$ cat src/rtl/seq_arith_unit.sv
// seq_arith_unit: clocked add/sub/multiply/divide unit with valid/ready
// handshakes on both sides.
//
// Ports:
//   clk, rst_n              clock (rising edge), asynchronous active-low reset
//   in_valid / in_ready     operation handshake; op, a and b are captured on the accept edge
//   op                      one-hot opcode: 0001 add, 0010 sub, 0100 mul, 1000 div
//   a, b                    operands (A / dividend / multiplicand, B / divisor / multiplier)
//   out_valid / out_ready   result handshake; results are held while out_ready is low
//   result_lo / result_hi   sum|diff|product low|quotient  /  0|product high|remainder
//   carry                   add carry out, sub no-borrow, otherwise 0
//   div_by_zero, illegal_op status flags, meaningful while out_valid is high
//   dbg_state               current FSM state (IDLE=0, MUL=1, DIV=2, DONE=3)
//
// Handshake rule: a transfer happens on a rising edge where valid and ready
// are both high. in_ready is high only in IDLE and out_valid only in DONE,
// so a result handoff and a new accept can never share an edge.
module seq_arith_unit #(
  parameter int WIDTH = 8
) (
  input  logic             clk,
  input  logic             rst_n,
  input  logic             in_valid,
  output logic             in_ready,
  input  logic [3:0]       op,
  input  logic [WIDTH-1:0] a,
  input  logic [WIDTH-1:0] b,
  output logic             out_valid,
  input  logic             out_ready,
  output logic [WIDTH-1:0] result_lo,
  output logic [WIDTH-1:0] result_hi,
  output logic             carry,
  output logic             div_by_zero,
  output logic             illegal_op,
  output logic [1:0]       dbg_state
);

  localparam int CNT_W = $clog2(WIDTH + 1);
  localparam logic [CNT_W-1:0] LAST_ITER = CNT_W'(WIDTH - 1);

  typedef enum logic [1:0] {
    IDLE = 2'd0,
    MUL  = 2'd1,
    DIV  = 2'd2,
    DONE = 2'd3
  } state_t;

  state_t           state_q;
  logic [CNT_W-1:0] cnt_q;
  logic [WIDTH-1:0] opa_q;      // multiplicand
  logic [WIDTH-1:0] opb_q;      // divisor
  // work_hi_q: running product high half (mul) or partial remainder (div).
  // It is WIDTH+1 bits so the remainder shift never overflows.
  logic [WIDTH:0]   work_hi_q;
  // work_lo_q: multiplier shifting out / product low half (mul), or
  // dividend shifting out / quotient shifting in (div).
  logic [WIDTH-1:0] work_lo_q;
  logic [WIDTH-1:0] res_lo_q;
  logic [WIDTH-1:0] res_hi_q;
  logic             carry_q;
  logic             dbz_q;
  logic             ill_q;

  logic [WIDTH:0]   add_sum;
  logic [WIDTH:0]   sub_sum;
  logic [WIDTH:0]   mul_sum;
  logic [WIDTH-1:0] mul_hi_nx;
  logic [WIDTH-1:0] mul_lo_nx;
  logic [WIDTH:0]   div_shift;
  logic             div_ge;
  logic [WIDTH:0]   div_rem_nx;
  logic [WIDTH-1:0] div_quo_nx;

  always_comb begin
    add_sum = {1'b0, a} + {1'b0, b};
    sub_sum = {1'b0, a} + {1'b0, ~b} + (WIDTH+1)'(1);

    // Shift-add step: conditionally add the multiplicand into the high half,
    // then shift the whole {carry, hi, lo} one place right.
    mul_sum = work_hi_q;
    if (work_lo_q[0]) begin
      mul_sum = work_hi_q + {1'b0, opa_q};
    end
    mul_hi_nx = mul_sum[WIDTH:1];
    mul_lo_nx = {mul_sum[0], work_lo_q[WIDTH-1:1]};

    // Restoring step: bring in the next dividend bit, keep the subtraction
    // only when it does not go negative.
    div_shift  = {work_hi_q[WIDTH-1:0], work_lo_q[WIDTH-1]};
    div_ge     = (div_shift >= {1'b0, opb_q});
    div_rem_nx = div_shift;
    if (div_ge) begin
      div_rem_nx = div_shift - {1'b0, opb_q};
    end
    div_quo_nx = {work_lo_q[WIDTH-2:0], div_ge};
  end

  always_ff @(posedge clk or negedge rst_n) begin
    if (!rst_n) begin
      state_q   <= IDLE;
      cnt_q     <= '0;
      opa_q     <= '0;
      opb_q     <= '0;
      work_hi_q <= '0;
      work_lo_q <= '0;
      res_lo_q  <= '0;
      res_hi_q  <= '0;
      carry_q   <= 1'b0;
      dbz_q     <= 1'b0;
      ill_q     <= 1'b0;
    end else begin
      case (state_q)
        IDLE: begin
          if (in_valid) begin
            opa_q <= a;
            opb_q <= b;
            cnt_q <= '0;
            dbz_q <= 1'b0;
            ill_q <= 1'b0;
            case (op)
              4'b0001: begin
                res_lo_q <= add_sum[WIDTH-1:0];
                res_hi_q <= '0;
                carry_q  <= add_sum[WIDTH];
                state_q  <= DONE;
              end
              4'b0010: begin
                res_lo_q <= sub_sum[WIDTH-1:0];
                res_hi_q <= '0;
                carry_q  <= sub_sum[WIDTH];
                state_q  <= DONE;
              end
              4'b0100: begin
                work_hi_q <= '0;
                work_lo_q <= b;
                state_q   <= MUL;
              end
              4'b1000: begin
                if (b == '0) begin
                  res_lo_q <= '1;
                  res_hi_q <= a;
                  carry_q  <= 1'b0;
                  dbz_q    <= 1'b1;
                  state_q  <= DONE;
                end else begin
                  work_hi_q <= '0;
                  work_lo_q <= a;
                  state_q   <= DIV;
                end
              end
              default: begin
                res_lo_q <= '0;
                res_hi_q <= '0;
                carry_q  <= 1'b0;
                ill_q    <= 1'b1;
                state_q  <= DONE;
              end
            endcase
          end
        end
        MUL: begin
          work_hi_q <= {1'b0, mul_hi_nx};
          work_lo_q <= mul_lo_nx;
          cnt_q     <= cnt_q + CNT_W'(1);
          if (cnt_q == LAST_ITER) begin
            res_lo_q <= mul_lo_nx;
            res_hi_q <= mul_hi_nx;
            carry_q  <= 1'b0;
            state_q  <= DONE;
          end
        end
        DIV: begin
          work_hi_q <= div_rem_nx;
          work_lo_q <= div_quo_nx;
          cnt_q     <= cnt_q + CNT_W'(1);
          if (cnt_q == LAST_ITER) begin
            res_lo_q <= div_quo_nx;
            res_hi_q <= div_rem_nx[WIDTH-1:0];
            carry_q  <= 1'b0;
            state_q  <= DONE;
          end
        end
        DONE: begin
          if (out_ready) begin
            state_q <= IDLE;
          end
        end
        default: state_q <= IDLE;
      endcase
    end
  end

  assign in_ready    = (state_q == IDLE);
  assign out_valid   = (state_q == DONE);
  assign result_lo   = res_lo_q;
  assign result_hi   = res_hi_q;
  assign carry       = carry_q;
  assign div_by_zero = dbz_q;
  assign illegal_op  = ill_q;
  assign dbg_state   = state_q;

endmodule

$ cat config.mk
export PLATFORM = ihp-sg13g2
export DESIGN_NAME = seq_arith_unit
export DESIGN_NICKNAME = d
export VERILOG_FILES = /design/src/rtl/seq_arith_unit.sv
export SDC_FILE = /design/constraint.sdc
export NUM_CORES = 1
export LEC_CHECK = 0
export ABC_CLOCK_PERIOD_IN_PS = 4080
export BUFFER_PORTS_ARGS = -buffer_cell sg13g2_buf_2
export CORE_ASPECT_RATIO = 0.9
export CORE_MARGIN = 20
export CORE_UTILIZATION = 25
export CTS_BUF_LIST = sg13g2_buf_2
export DETAILED_ROUTE_END_ITERATION = 7
export SYNTH_ARGS = -nofsm -noshare
export SYNTH_HDL_FRONTEND = slang
export SYNTH_SLANG_ARGS = --single-unit
$ cat constraint.sdc
create_clock -name clk -period 4.08 [get_ports clk]
set_input_delay 0.408 -clock clk [delete_from_list [all_inputs] [get_ports clk]]
set_output_delay 0.408 -clock clk [all_outputs]
set_load 0.005 [all_outputs]
### Word-level counts from Yosys, hierarchy flattened

Cells that the tools add are included.

* add/subtract/negate cells: 6
* multiply operators: 0
* div/mod/pow operators: 0
* order comparisons: 1
* eq/ne operators: 17
* shift-type cells: 0
* multiplexer cells: 38
* bitwise logic cells: 1
* reductions and logical operators: 12

Operators with widths (number)
* $mux W8: 10
* $pmux W8 S3: 3
* $mux W9: 4
* $pmux W8 S2: 2
* $pmux W8 S4: 1
* $pmux W9 S3: 1
* $add A8 B8 Y9: 2
* $pmux W9 S2: 1
* $add A9 B1 Y9 const B: 1
* $add A9 B8 Y9: 1
* $ge A9 B8 Y1: 1
* $sub A9 B8 Y9: 1
* $eq A4 B3 Y1 const B: 2
* $logic_not A8 Y1: 1
* $ne A2 B2 Y1 const B: 4
* $not A8 Y8: 1
* $pmux W4 S2: 1
* $mux W1: 7
* $mux W2: 3
* $ne A3 B3 Y1 const B: 2
* $pmux W2 S3: 1
* $reduce_and A6 Y1: 1
* $reduce_and A5 Y1: 1
* $add A4 B1 Y4 const B: 1
* other kinds (19): 22

* bits in registers: 58
* bits in latches: 0
* memory bits (writable): 0
* bits in read-only memories: 0
* input port bits: 24
* output and inout port bits: 23
* logic and storage cells: 86
* memories: 0

### Depth between registers and ports, before layout

Gate-level depths: netlist (run 1).

* depth after elaboration: 6
* depth in mapped cells: 11
* gate-level depth less buffers: 9

### Least setup slack after synthesis (run 1)

Ideal clock, no wire load.

* path type: input port to flip-flop
* start: in b[0]
* end: reg res_lo_q[6], in the netlist result_lo[6]
* setup time: 0.138 ns
* data arrival time: 1.552 ns
* data required time: 3.942 ns
* slack: 2.390 ns
* stages on the path: 9
* buffers on the path: 1
* cells stage by stage: buf_4 nor2b_1 o21ai_1 a22oi_1 a22oi_1 nor4_2 a221oi_1 nand2b_1 a221oi_1

* word-level cells in the longest chain between the ends: 6
* elaborated cells between the ends (all ways): 10
* those cells by class: add/sub: 3; eq/ne: 1; mux: 3; bitwise: 1; reduce/logical: 2

RTL lines
* start: declaration: line 27 `input logic [WIDTH-1:0] b,`
* $not A8 Y8: line 76 `sub_sum = {1'b0, a} + {1'b0, ~b} + (WIDTH+1)'(1);`
* $add A8 B8 Y9: line 76
* $add A9 B1 Y9: line 76
* $pmux W8 S4: line 120 `case (op)`
* $mux W8: line 114 `if (in_valid) begin`
* $pmux W8 S3: line 112 `case (state_q)`
* end signal: assignment: line 122 `res_lo_q <= add_sum[WIDTH-1:0];`
* end signal: assignment: line 128 `res_lo_q <= sub_sum[WIDTH-1:0];`
* end signal: assignment: line 166 `res_lo_q <= mul_lo_nx;`
* end: declaration: line 58 `logic [WIDTH-1:0] res_lo_q;`

Parallel ways exist; a longest one is shown, timed or not. The select of a mux whose other input is x is not followed.
A chain may end at the register's enable or synchronous reset.

### Final worst setup path (run 1)

* start: reg work_lo_q[7]
* end: reg res_hi_q[2], in the netlist result_hi[2]

* word-level cells in the longest chain between the ends: 4
* elaborated cells between the ends (all ways): 5
* those cells by class: add/sub: 1; order compare: 1; mux: 3

RTL lines
* start: declaration: line 57 `logic [WIDTH-1:0] work_lo_q;`
* start signal: assignment: line 163 `work_lo_q <= mul_lo_nx;`
* start signal: assignment: line 174 `work_lo_q <= div_quo_nx;`
* $sub A9 B8 Y9 / $ge A9 B8 Y1 (equally long branches): line 93, 90
* $mux W9 (*): line 92 `if (div_ge) begin`
* $mux W8 (*): line 176 `if (cnt_q == LAST_ITER) begin`
* $pmux W8 S3 (*): line 112
* end signal: assignment: line 167 `res_hi_q <= mul_hi_nx;`
* end signal: assignment: line 178 `res_hi_q <= div_rem_nx[WIDTH-1:0];`
* end: declaration: line 59 `logic [WIDTH-1:0] res_hi_q;`

Mark *: on every way between the ends. The rest lies on a longest branch, timed or not. The select of a mux whose other input is x is not followed.

==> results of run 1 <==
[per-stage QoR]
stage	area, µm²	std cells
2_1_floorplan	8290	610
3_3_place_gp	8450	654
3_5_place_dp	8450	654
4_1_cts	8640	677
5_1_grt	8640	677
6_report	8640	677
[per-layer routing]
metal   global-route usage  vias up  routed length (µm)
Metal1                   -     2281                   -
Metal5                   0        -                  70
Metal4             0.00143        7                 601
Metal2               0.118     2016                9330
Metal3              0.0906       97                9010
[sequential cells by signal, summed over array words and instances (netlist names)]
| signal | count |
|---|---|
| carry | 1 |
| cnt_q | 4 |
| dbg_state | 2 |
| div_by_zero | 1 |
| illegal_op | 1 |
| opa_q | 8 |
| opb_q | 8 |
| result_hi | 8 |
| result_lo | 8 |
| work_hi_q | 9 |
| work_lo_q | 8 |
[Yosys cell counts (13+ instances only)]
cell type / count
nand2b_1: 14
mux2_1: 14
a22oi_1: 32
a21o_1: 16
nor3_1: 13
and2_1: 14
inv_1: 42
xnor2_1: 25
a21oi_1: 46
buf_1: 34
nor2_1: 29
a221oi_1: 21
dfrbpq_1: 58
nor4_1: 13
nand2_1: 91
nand3_1: 18
o21ai_1: 59
[cell usage in the layout, fill, tap and decap left out, drive strengths merged, types with 17 or more instances in the layout]
cell      n
buf     114
nand2    92
o21ai    59
dfrbpq   58
inv      50
a21oi    47
a22oi    32
nor2     30
xnor2    25
a221oi   21
nand3    18
nand2b   17
[power groups by stage]
stage                     Sequential (mW)  Combinational [mW]  Clock [mW]
after detailed placement             1.32                1.30           0
final                                1.30                1.30       0.223
after floorplan                      1.25                1.07           0
after CTS                            1.31                1.30       0.228
after global routing                 1.33                1.46       0.255
after global placement               1.32                1.28           0
[worst register-to-register path, stage delays in order, from the launching register on]
cell and delay, ns:
dfrbpq_1 0.26, nand2b_2 0.18, a221oi_1 0.30, nor3_1 0.17
nor4_1 0.26, nor3_2 0.17, nand2_1 0.07, xnor2_1 0.09
a22oi_1 0.11, a22oi_1 0.11
[path summary, 6_finish.rpt]
path | from | endpoint | slack [ns] | depth (start not counted)
worst min-delay path | rst_n | result_lo[2] | 0.29 | 1
worst min register to register | cnt_q[3] | cnt_q[3] | 0.30 | 2
worst max-delay path | work_lo_q[7] | result_hi[2] | 2.24 | 9
min in group clk | cnt_q[3] | cnt_q[3] | 0.30 | 2
worst max register to register | work_lo_q[7] | result_hi[2] | 2.24 | 9
max in group asynchronous | rst_n | work_hi_q[2] | 3.05 | 4
[area by class of cell]
| class | count | area (µm²) |
|---|---|---|
| clock buffers | 17 | 154 |
| clock inverters | 6 | 32.7 |
| fillers | 2242 | 23200 |
| inverters | 44 | 243 |
| multi-input cells | 455 | 4580 |
| flip-flops and latches | 58 | 2840 |
| repair buffers | 97 | 787 |
[logic make-up (layout without fill, tap and decap cells)]
family	count (synthesis)	count (layout)
AND/OR/NAND/NOR	233	233
multiplexers	14	14
AO/OA/AOI/OAI	175	175
flip-flops	58	58
XOR/XNOR	33	33
buffers and inverters	97	164
==> results.md, run 1 <==
* Mux contribution to synthesized area at 0.0307
* CP delay by family, top: simple AND/OR/NAND/NOR gates
* CTS tree: built
* Mapped Cells at 610
* Fraction of layout cells with a size suffix above 1 at 0.112
* Clock root buffer: buf_2
* Post-layout util at 0.271
* Die X at 232 µm
* PortBufs at 46
* Ports at 47
* Drt via density at 6.50
* Syn. warnings at 1
* CP Cell Sequence: nand2b_2 -> a221oi_1 -> nor3_1 -> nor4_1 -> nor3_2 -> nand2_1 -> xnor2_1 -> a22oi_1 -> a22oi_1
* Synthesized area at 8290 µm²
* Placeable Area at 31900 µm²
* # setup viols final at 0
* Max_cap viols at 0
* Post-synthesis xor/xnor area fraction at 0.0578
* Biggest area consumer among synthesized cells: dfrbpq_1
* Clk pwr share at 0.079
* Pwr dens at 327 nW/µm²
* Setup bufs post-CTS at 0
* CTS max path bufs at 2
* Synth Flop Type: dfrbpq_1
* Number of global-route vias before repair at 4503
* Final setup margin at 2.24 ns
* Worst endpoint data arrival time at 2.03 ns
* # hold bufs at CTS at 0
* Slowest-stage cell, CP: a221oi_1
* Crit path kind: reg -> reg
* Maximum vdd ir drop at 0.00777 V
* Syn Nets at 634
* Nets@finish at 697
* Simple-gate share of the synthesized area at 0.244
* Final Total Pwr at 2.82 mW
* Full die area at 49300 µm²
* DRT Wirelength at 19000 µm
* Worst-skew pair later-pin latency at 0.32 ns
* Critical Path Most Common Cell: a22oi_1
* Hold Crit Class: in -> async
* Status: finished with violations
* First-pass GRT wire length at 29500 µm
* Reg power frac at 0.462
* Wire length per cell at 28.1 µm
* Sw Ratio at 0.367
* Starting Density at 0.260
* Setup crit start kind: flip-flop
* Setup TNS at 0 ns
* Synth unique cells at 36
* Fmax at 542 MHz
* Logic pwr share at 0.459
* Post-CTS sizing at 0
* Yosys top cell area share at 0.343
* Yosys reg bits at 58
* Final Max Tran Viols at 0
* Total global-route track usage at 0.0517
* Sequential fraction of the synthesis area at 0.343
* DR iter-0 viols at 224
* Critical path peak fanout at 6
* HPWL after DPL at 15300 µm
* Avg Inst Size Synth at 13.6 µm²
* Grt ovf at 0
* Number of max-fanout violations in the final report at 1
* # rows at 44
* DRC viols at 0
* WP data required at 4.26 ns
* First drt pass iteration count at 5
* Buffer and inverter count on the worst path at 0
* Min Tclk post-route at 1.84 ns
* Leak Pwr at 1470 nW
* CP max stage delay at 0.30 ns
* Sw power at 1.04 mW
* Synth top area cells: dfrbpq_1, nand2_1, o21ai_1
* DR vias at 4401
* Tap cells at 0
* Slew HR at 0.802
* Tcrit/Tclk final at 0.452
* Post-synthesis compound-gate area fraction at 0.220
* Final hold slack at 0.288 ns
* Fin Clk Skew at 0.0165 ns
* Global placer's final weighted congestion at 0.492
* Clock slew at reported path FFs at 0.05 ns
* Worst Max-Slew Pin Slew at 0.496 ns
* Pre-CTS setup slack at 1.94 ns
* # diodes at 0
* Synth-to-layout area growth at 4.25%
* ANT nets after route at 0
* Final hold vios at 0
* Unrepaired setup endpoints after global routing: no
* Largest family of logic cells by synthesized area: simple AND/OR/NAND/NOR gates
* CTS Sinks at 58
* CP Capture Type: flip-flop
* Die Ht at 213 µm
* Largest net degree at the start of global routing at 17
* Internal cell power at 1.78 mW
* TritonCTS Buffers at 17
* Initial antenna violation count at 0
* H-tree depth at 4
* Violated checks: fanout limit
Note: power is estimated with default switching activity, not from simulation.
==> inputs of run 2 (changes only) <==
Settings changed: ABC_AREA set to 1, ABC_CLOCK_PERIOD_IN_PS 4080 to 1900.
Clock period 4.08 ns to 1.9 ns, I/O delays scaled along.
==> results.md, run 2 <==
* Worst-skew pair later-pin latency at 0.32 ns
* DRT Wirelength at 16300 µm
* Die Ht at 203 µm
* # setup viols final at 0
* Tap cells at 0
* Wire length per cell at 25.5 µm
* DR iter-0 viols at 177
* Sequential fraction of the synthesis area at 0.384
* Synth Flop Type: dfrbpq_1
* # rows at 42
* Worst endpoint data arrival time at 1.97 ns
* Max reg flops at 9
* Ports at 47
* Setup crit start kind: flip-flop
* Global placer's final weighted congestion at 0.501
* Hold path startpoint: a[6]
* Mapped Cells at 565
* Hold Crit Class: in -> reg
* Crit path kind: reg -> reg
* Setup TNS at 0 ns
* Slowest-stage cell, CP: dfrbpq_1
* Max_cap viols at 0
* CP Capture Type: flip-flop
* Pwr dens at 795 nW/µm²
* Fraction of layout cells with a size suffix above 1 at 0.189
* Tcrit/Tclk final at 0.927
* Largest Register: work_hi_q
* Yosys top cell area share at 0.384
* PortBufs at 46
* Final Max Tran Viols at 0
* TritonCTS Buffers at 17
* Top-count cell post-synth: nand2_1
* Initial antenna violation count at 0
* Most common cell after layout, fill and taps aside: nand2_1
* Final hold slack at 0.0944 ns
* CP Cell Sequence: nor2_2 -> o21ai_1 -> nand2_2 -> nand2_2 -> nand2_2 -> nand2_2 -> nand2_2 -> nand2_2 -> nand2_2 -> nand3_1 -> nand3_1 -> nand2_2 -> buf_2 -> a21oi_2 -> o21ai_1 -> nand2_2 -> nor2_2 -> nor2_1
* DRC viols at 0
* Cell count after placement at 615
* Top post-synthesis cells by count: nand2_1, inv_1, dfrbpq_1, nand3_1, a21oi_1
* # diodes at 0
* CTS tree: built
* Final non-filler cell total at 639
* HPWL after DPL at 13000 µm
* First drt pass iteration count at 5
* Synth unique cells at 32
* Full die area at 45000 µm²
* Unrepaired setup endpoints after global routing: no
* Drt via density at 5.89
* Fin Clk Skew at 0.0120 ns
* Grt ovf at 0
* Biggest area consumer among synthesized cells: dfrbpq_1
* First-pass GRT wire length at 24900 µm
* Critical Path Start: work_lo_q[7]
* Synth-to-layout area growth at 7.50%
* Yosys reg bits at 58
* Synth top area cells: dfrbpq_1, nand2_1, nand3_1
* ANT nets after route at 0
* Slew HR at 0.868
* RR Startpoint: work_lo_q[7]
* Nets@finish at 659
* Violated checks: fanout limit
* Status: finished with violations
* Critical Path Most Common Cell: nand2_2
* Fmax at 568 MHz
* Total global-route track usage at 0.0495
* Final hold vios at 0
* CP max stage delay at 0.26 ns
* Syn Nets at 589
* Commonest non-fill, non-tap cells in the layout: nand2_1, inv_1, buf_2
* Leak Pwr at 1320 nW
* Clock root buffer: buf_2
* Largest net degree at the start of global routing at 17
* DR vias at 3762
* Die X at 221 µm
* Worst Max-Slew Pin Slew at 0.331 ns
* Number of global-route vias before repair at 3879
* Starting Density at 0.258
* Avg Inst Size Synth at 13.1 µm²
* Clock slew at reported path FFs at 0.06 ns
* H-tree depth at 4
* Synthesized area at 7400 µm²
* Number of max-fanout violations in the final report at 1
* Critical path peak fanout at 7
* Syn. warnings at 1
* Placeable Area at 28700 µm²
* Maximum vdd ir drop at 0.0118 V
* WP data required at 2.11 ns
* CTS max path bufs at 2
* CTS Sinks at 58
* Min Tclk post-route at 1.76 ns
==> run 2: cell types whose count changed in the layout (fill, tap and decap cells not counted), sizes merged, moves of 9 or more <==
cell	change
nand2	+47
nand3	+34
o21ai	-29
inv	+28
a22oi	-23
a221oi	-19
buf	-19
nor2	+16
and2	-14
nor4	-12
nor3	-11
a21o	-9
==> run 2: worst max-delay path: cells and delay by family (launching register included) <==
kind                   cells  cell delay [ns]
AND/OR/NAND/NOR           14             0.95
AO/OA/AOI/OAI              3             0.30
flip-flops                 1             0.26
buffers and inverters      1             0.14
==> run 2: logic make-up (layout without fill, tap and decap cells) <==
family,Yosys count,count (layout),share of synthesized area
AOI/OAI and AO/OA,99,99,0.129
xor gates and xnor gates,32,32,0.0627
buffers and inverters,100,174,0.0961
DFF,58,58,0.384
muxes,6,6,0.0147
and+or+nand+nor,270,270,0.313
==> run 2: metrics by stage <==
stage / power (mW) / setup slack [ns] / instance area, µm² / utilization
finish: 6.33 / 0.138 / 7960 / 0.277
detailed placement: 5.87 / 0.152 / 7750 / 0.270
CTS: 6.37 / 0.122 / 7960 / 0.277
global route: 6.85 / 0.00537 / 7960 / 0.277
floorplan: 5.11 / 0.496 / 7400 / -
global placement: 5.82 / 0.183 / 7750 / 0.270
==> run 2: cell type report <==
type | count | area, µm²
inverters | 72 | 410
clock buffers | 17 | 154
repair buffers | 79 | 670
fillers | 2007 | 20800
multi-input cells | 407 | 3850
flip-flops and latches | 58 | 2840
clock inverters | 6 | 32.7
==> run 2: power by group <==
group          internal (mW)  switching (mW)
logic                   1.22            1.83
registers               2.49           0.313
clock network          0.183           0.293
==> run 2: timing repair <==
| item | 4_1_cts | 5_1_grt |
|---|---|---|
| hold buffers | 1 | 0 |
| setup endpoints to repair | 0 | 3 |
| endpoints found under the hold margin | 1 | 0 |
| setup buffers | 0 | 0 |
| resized for setup | 0 | 1 |
==> run 2: final timing paths <==
kind                       cells after the start  slack [ns]           end
setup / recovery                              18        0.14  result_hi[6]
hold / removal                                 2        0.09      opa_q[6]
setup reg to reg                              18        0.14  result_hi[6]
hold reg to reg                                2        0.30  result_lo[3]
max in group asynchronous                      3        1.23  work_hi_q[5]
min in group asynchronous                      1        0.10    illegal_op
==> run 2: per-layer routing <==
| layer | share of wire | wire length [µm] | GRT usage |
|---|---|---|---|
| Metal4 | 0.019 | 316 | 0.000387 |
| Metal3 | 0.50 | 8170 | 0.0941 |
| Metal5 | 0.0087 | 141 | 0 |
| Metal2 | 0.47 | 7640 | 0.104 |
==> inputs of run 3 (changes only) <==
Settings changed: CELL_PAD_IN_SITES_DETAIL_PLACEMENT set to 0, CELL_PAD_IN_SITES_GLOBAL_PLACEMENT set to 1, PLACE_DENSITY_LB_ADDON set to 0.1.
==> results.md, run 3 (synthesis gave the netlist of run 2 again) <==
* Slew HR at 0.848
* Synth-to-layout area growth at 8.85%
* Clock root buffer: buf_2
* Drt via density at 5.75
* First-pass GRT wire length at 28200 µm
* Min Tclk post-route at 1.66 ns
* CP Capture Type: flip-flop
* Global placer's final weighted congestion at 0.500
* # setup viols final at 0
* Top layer in use: Metal5
* Fmax at 601 MHz
* PortBufs at 46
* Number of global-route vias before repair at 4051
* CTS Sinks at 58
* Die Ht at 203 µm
* Worst-skew pair later-pin latency at 0.32 ns
* DRT Wirelength at 18700 µm
* Full die area at 45000 µm²
* Area occupied by multi-input gates at 3850 µm²
* Final setup margin at 0.237 ns
* Placed Area at 7840 µm²
* DR vias at 3734
* DR iter-0 viols at 109
* Status: finished with violations
* Final Cell Area at 8060 µm²
* Worst Max-Slew Pin Slew at 0.380 ns
* Number of max-fanout violations in the final report at 1
* Total global-route track usage at 0.0569
* Grt ovf at 0
* Largest net degree at the start of global routing at 17
* HPWL after DPL at 15100 µm
* Max reg flops at 9
* Placeable Area at 28700 µm²
* Buffer and inverter count on the worst path at 2
* CP delay by family, top: simple AND/OR/NAND/NOR gates
* Worst endpoint data arrival time at 1.87 ns
* Metal3 Routed Length at 9170 µm
* Critical path peak fanout at 7
* Nets@finish at 669
* Wire length per cell at 28.8 µm
* Starting Density at 0.258
* Fraction of layout cells with a size suffix above 1 at 0.191
* Tcrit/Tclk final at 0.875
* WP data required at 2.11 ns
* Slowest-stage cell, CP: dfrbpq_1
* Initial antenna violation count at 0
* Clock slew at reported path FFs at 0.06 ns
* Largest Register: work_hi_q
* Final hold vios at 0
* CTS max path bufs at 2
* Setup crit start kind: flip-flop
* Fill cell count at 2046
* Final hold slack at 0.0985 ns
* Setup TNS at 0 ns
* Pwr dens at 810 nW/µm²
* Metal2 wire length at 9350 µm
* # diodes at 0
* Register area at 2840 µm²
* Tap cells at 0
* # rows at 42
* Hold Crit Class: in -> reg
* Maximum vdd ir drop at 0.00935 V
* WL Metal4 at 172 µm
* CTS tree: built
* Violated checks: fanout limit
* Final Max Tran Viols at 0
* Die X at 221 µm
* Crit path kind: reg -> reg
* Pre-CTS setup slack at 0.147 ns
* Commonest non-fill, non-tap cells in the layout: nand2_1, inv_1, buf_2
* Leak Pwr at 1310 nW
* Most common cell after layout, fill and taps aside: nand2_1
* First drt pass iteration count at 4
* Max_cap viols at 0
* TritonCTS Buffers at 17
* CP Cell Sequence: nor2_2 -> o21ai_1 -> nand2_2 -> nand2_2 -> nand2_2 -> nand2_2 -> nand2_2 -> nand2_2 -> nand2_2 -> nand3_1 -> nand3_1 -> nand2_2 -> buf_2 -> a21oi_1 -> nand2_1 -> nand2_1 -> inv_2 -> a21oi_1
* Critical Path Most Common Cell: nand2_2
* H-tree depth at 4
* Unrepaired setup endpoints after global routing: no
* CP max stage delay at 0.26 ns
* ANT nets after route at 0
* Ports at 47
* DRC viols at 0
* Fin Clk Skew at 0.0108 ns
-- run 3: changes by cell type in the layout (fill, tap and decap cells not counted), sizes merged --
cell  previous run  this run
buf             95       105
-- run 3: timing repair --
item	in CTS	in global routing
setup endpoints to repair	0	2
gates resized for setup	0	1
setup buffers	0	2
endpoints found under the hold margin	1	0
hold buffers	1	0
-- run 3: path summary, 6_finish.rpt --
path | start | end | slack (ns) | cells past startpoint
worst min-delay path | b[6] | opb_q[6] | 0.1 | 3
worst min register to register | result_lo[1] | result_lo[1] | 0.30 | 2
min in group asynchronous | rst_n | dbg_state[1] | 0.13 | 1
max in group asynchronous | rst_n | opb_q[2] | 1.21 | 3
worst max register to register | work_lo_q[7] | result_hi[2] | 0.24 | 18
worst max-delay path | work_lo_q[7] | result_hi[2] | 0.24 | 18
-- run 3: report_power, final --
| group | total (mW) | switching, mW | internal (mW) |
|---|---|---|---|
| clock network | 0.506 | 0.322 | 0.183 |
| registers | 2.83 | 0.341 | 2.49 |
| logic | 3.20 | 1.90 | 1.30 |
-- run 3: cell type report --
class / instances / area share
multi-input cells: 407 / 0.478
flip-flops and latches: 58 / 0.353
clock inverters: 6 / 0.00405
repair buffers: 89 / 0.0950
inverters: 72 / 0.0509
clock buffers: 17 / 0.0191
-- run 3: per-stage QoR --
step,std cells,util,power [mW]
2_1_floorplan,565,-,5.11
3_3_place_gp,623,0.273,6.10
3_5_place_dp,623,0.273,6.09
4_1_cts,647,0.280,6.61
5_1_grt,649,0.280,7.11
6_report,649,0.280,6.53
-- run 3: worst reg2reg max path, stage by stage (launching register included) --
cell and delay (ns):
dfrbpq_1 0.26, nor2_2 0.08, o21ai_1 0.16, nand2_2 0.07
nand2_2 0.05, nand2_2 0.05, nand2_2 0.05, nand2_2 0.05
nand2_2 0.05, nand2_2 0.05, nand3_1 0.06, nand3_1 0.11
nand2_2 0.08, buf_2 0.14, a21oi_1 0.08, nand2_1 0.05
nand2_1 0.06, inv_2 0.04, a21oi_1 0.05
-- run 3: routing by layer --
metal	vias up	global-route usage
Metal1	2019	-
Metal2	1684	0.125
Metal4	2	0
Metal5	-	0
Metal3	29	0.104
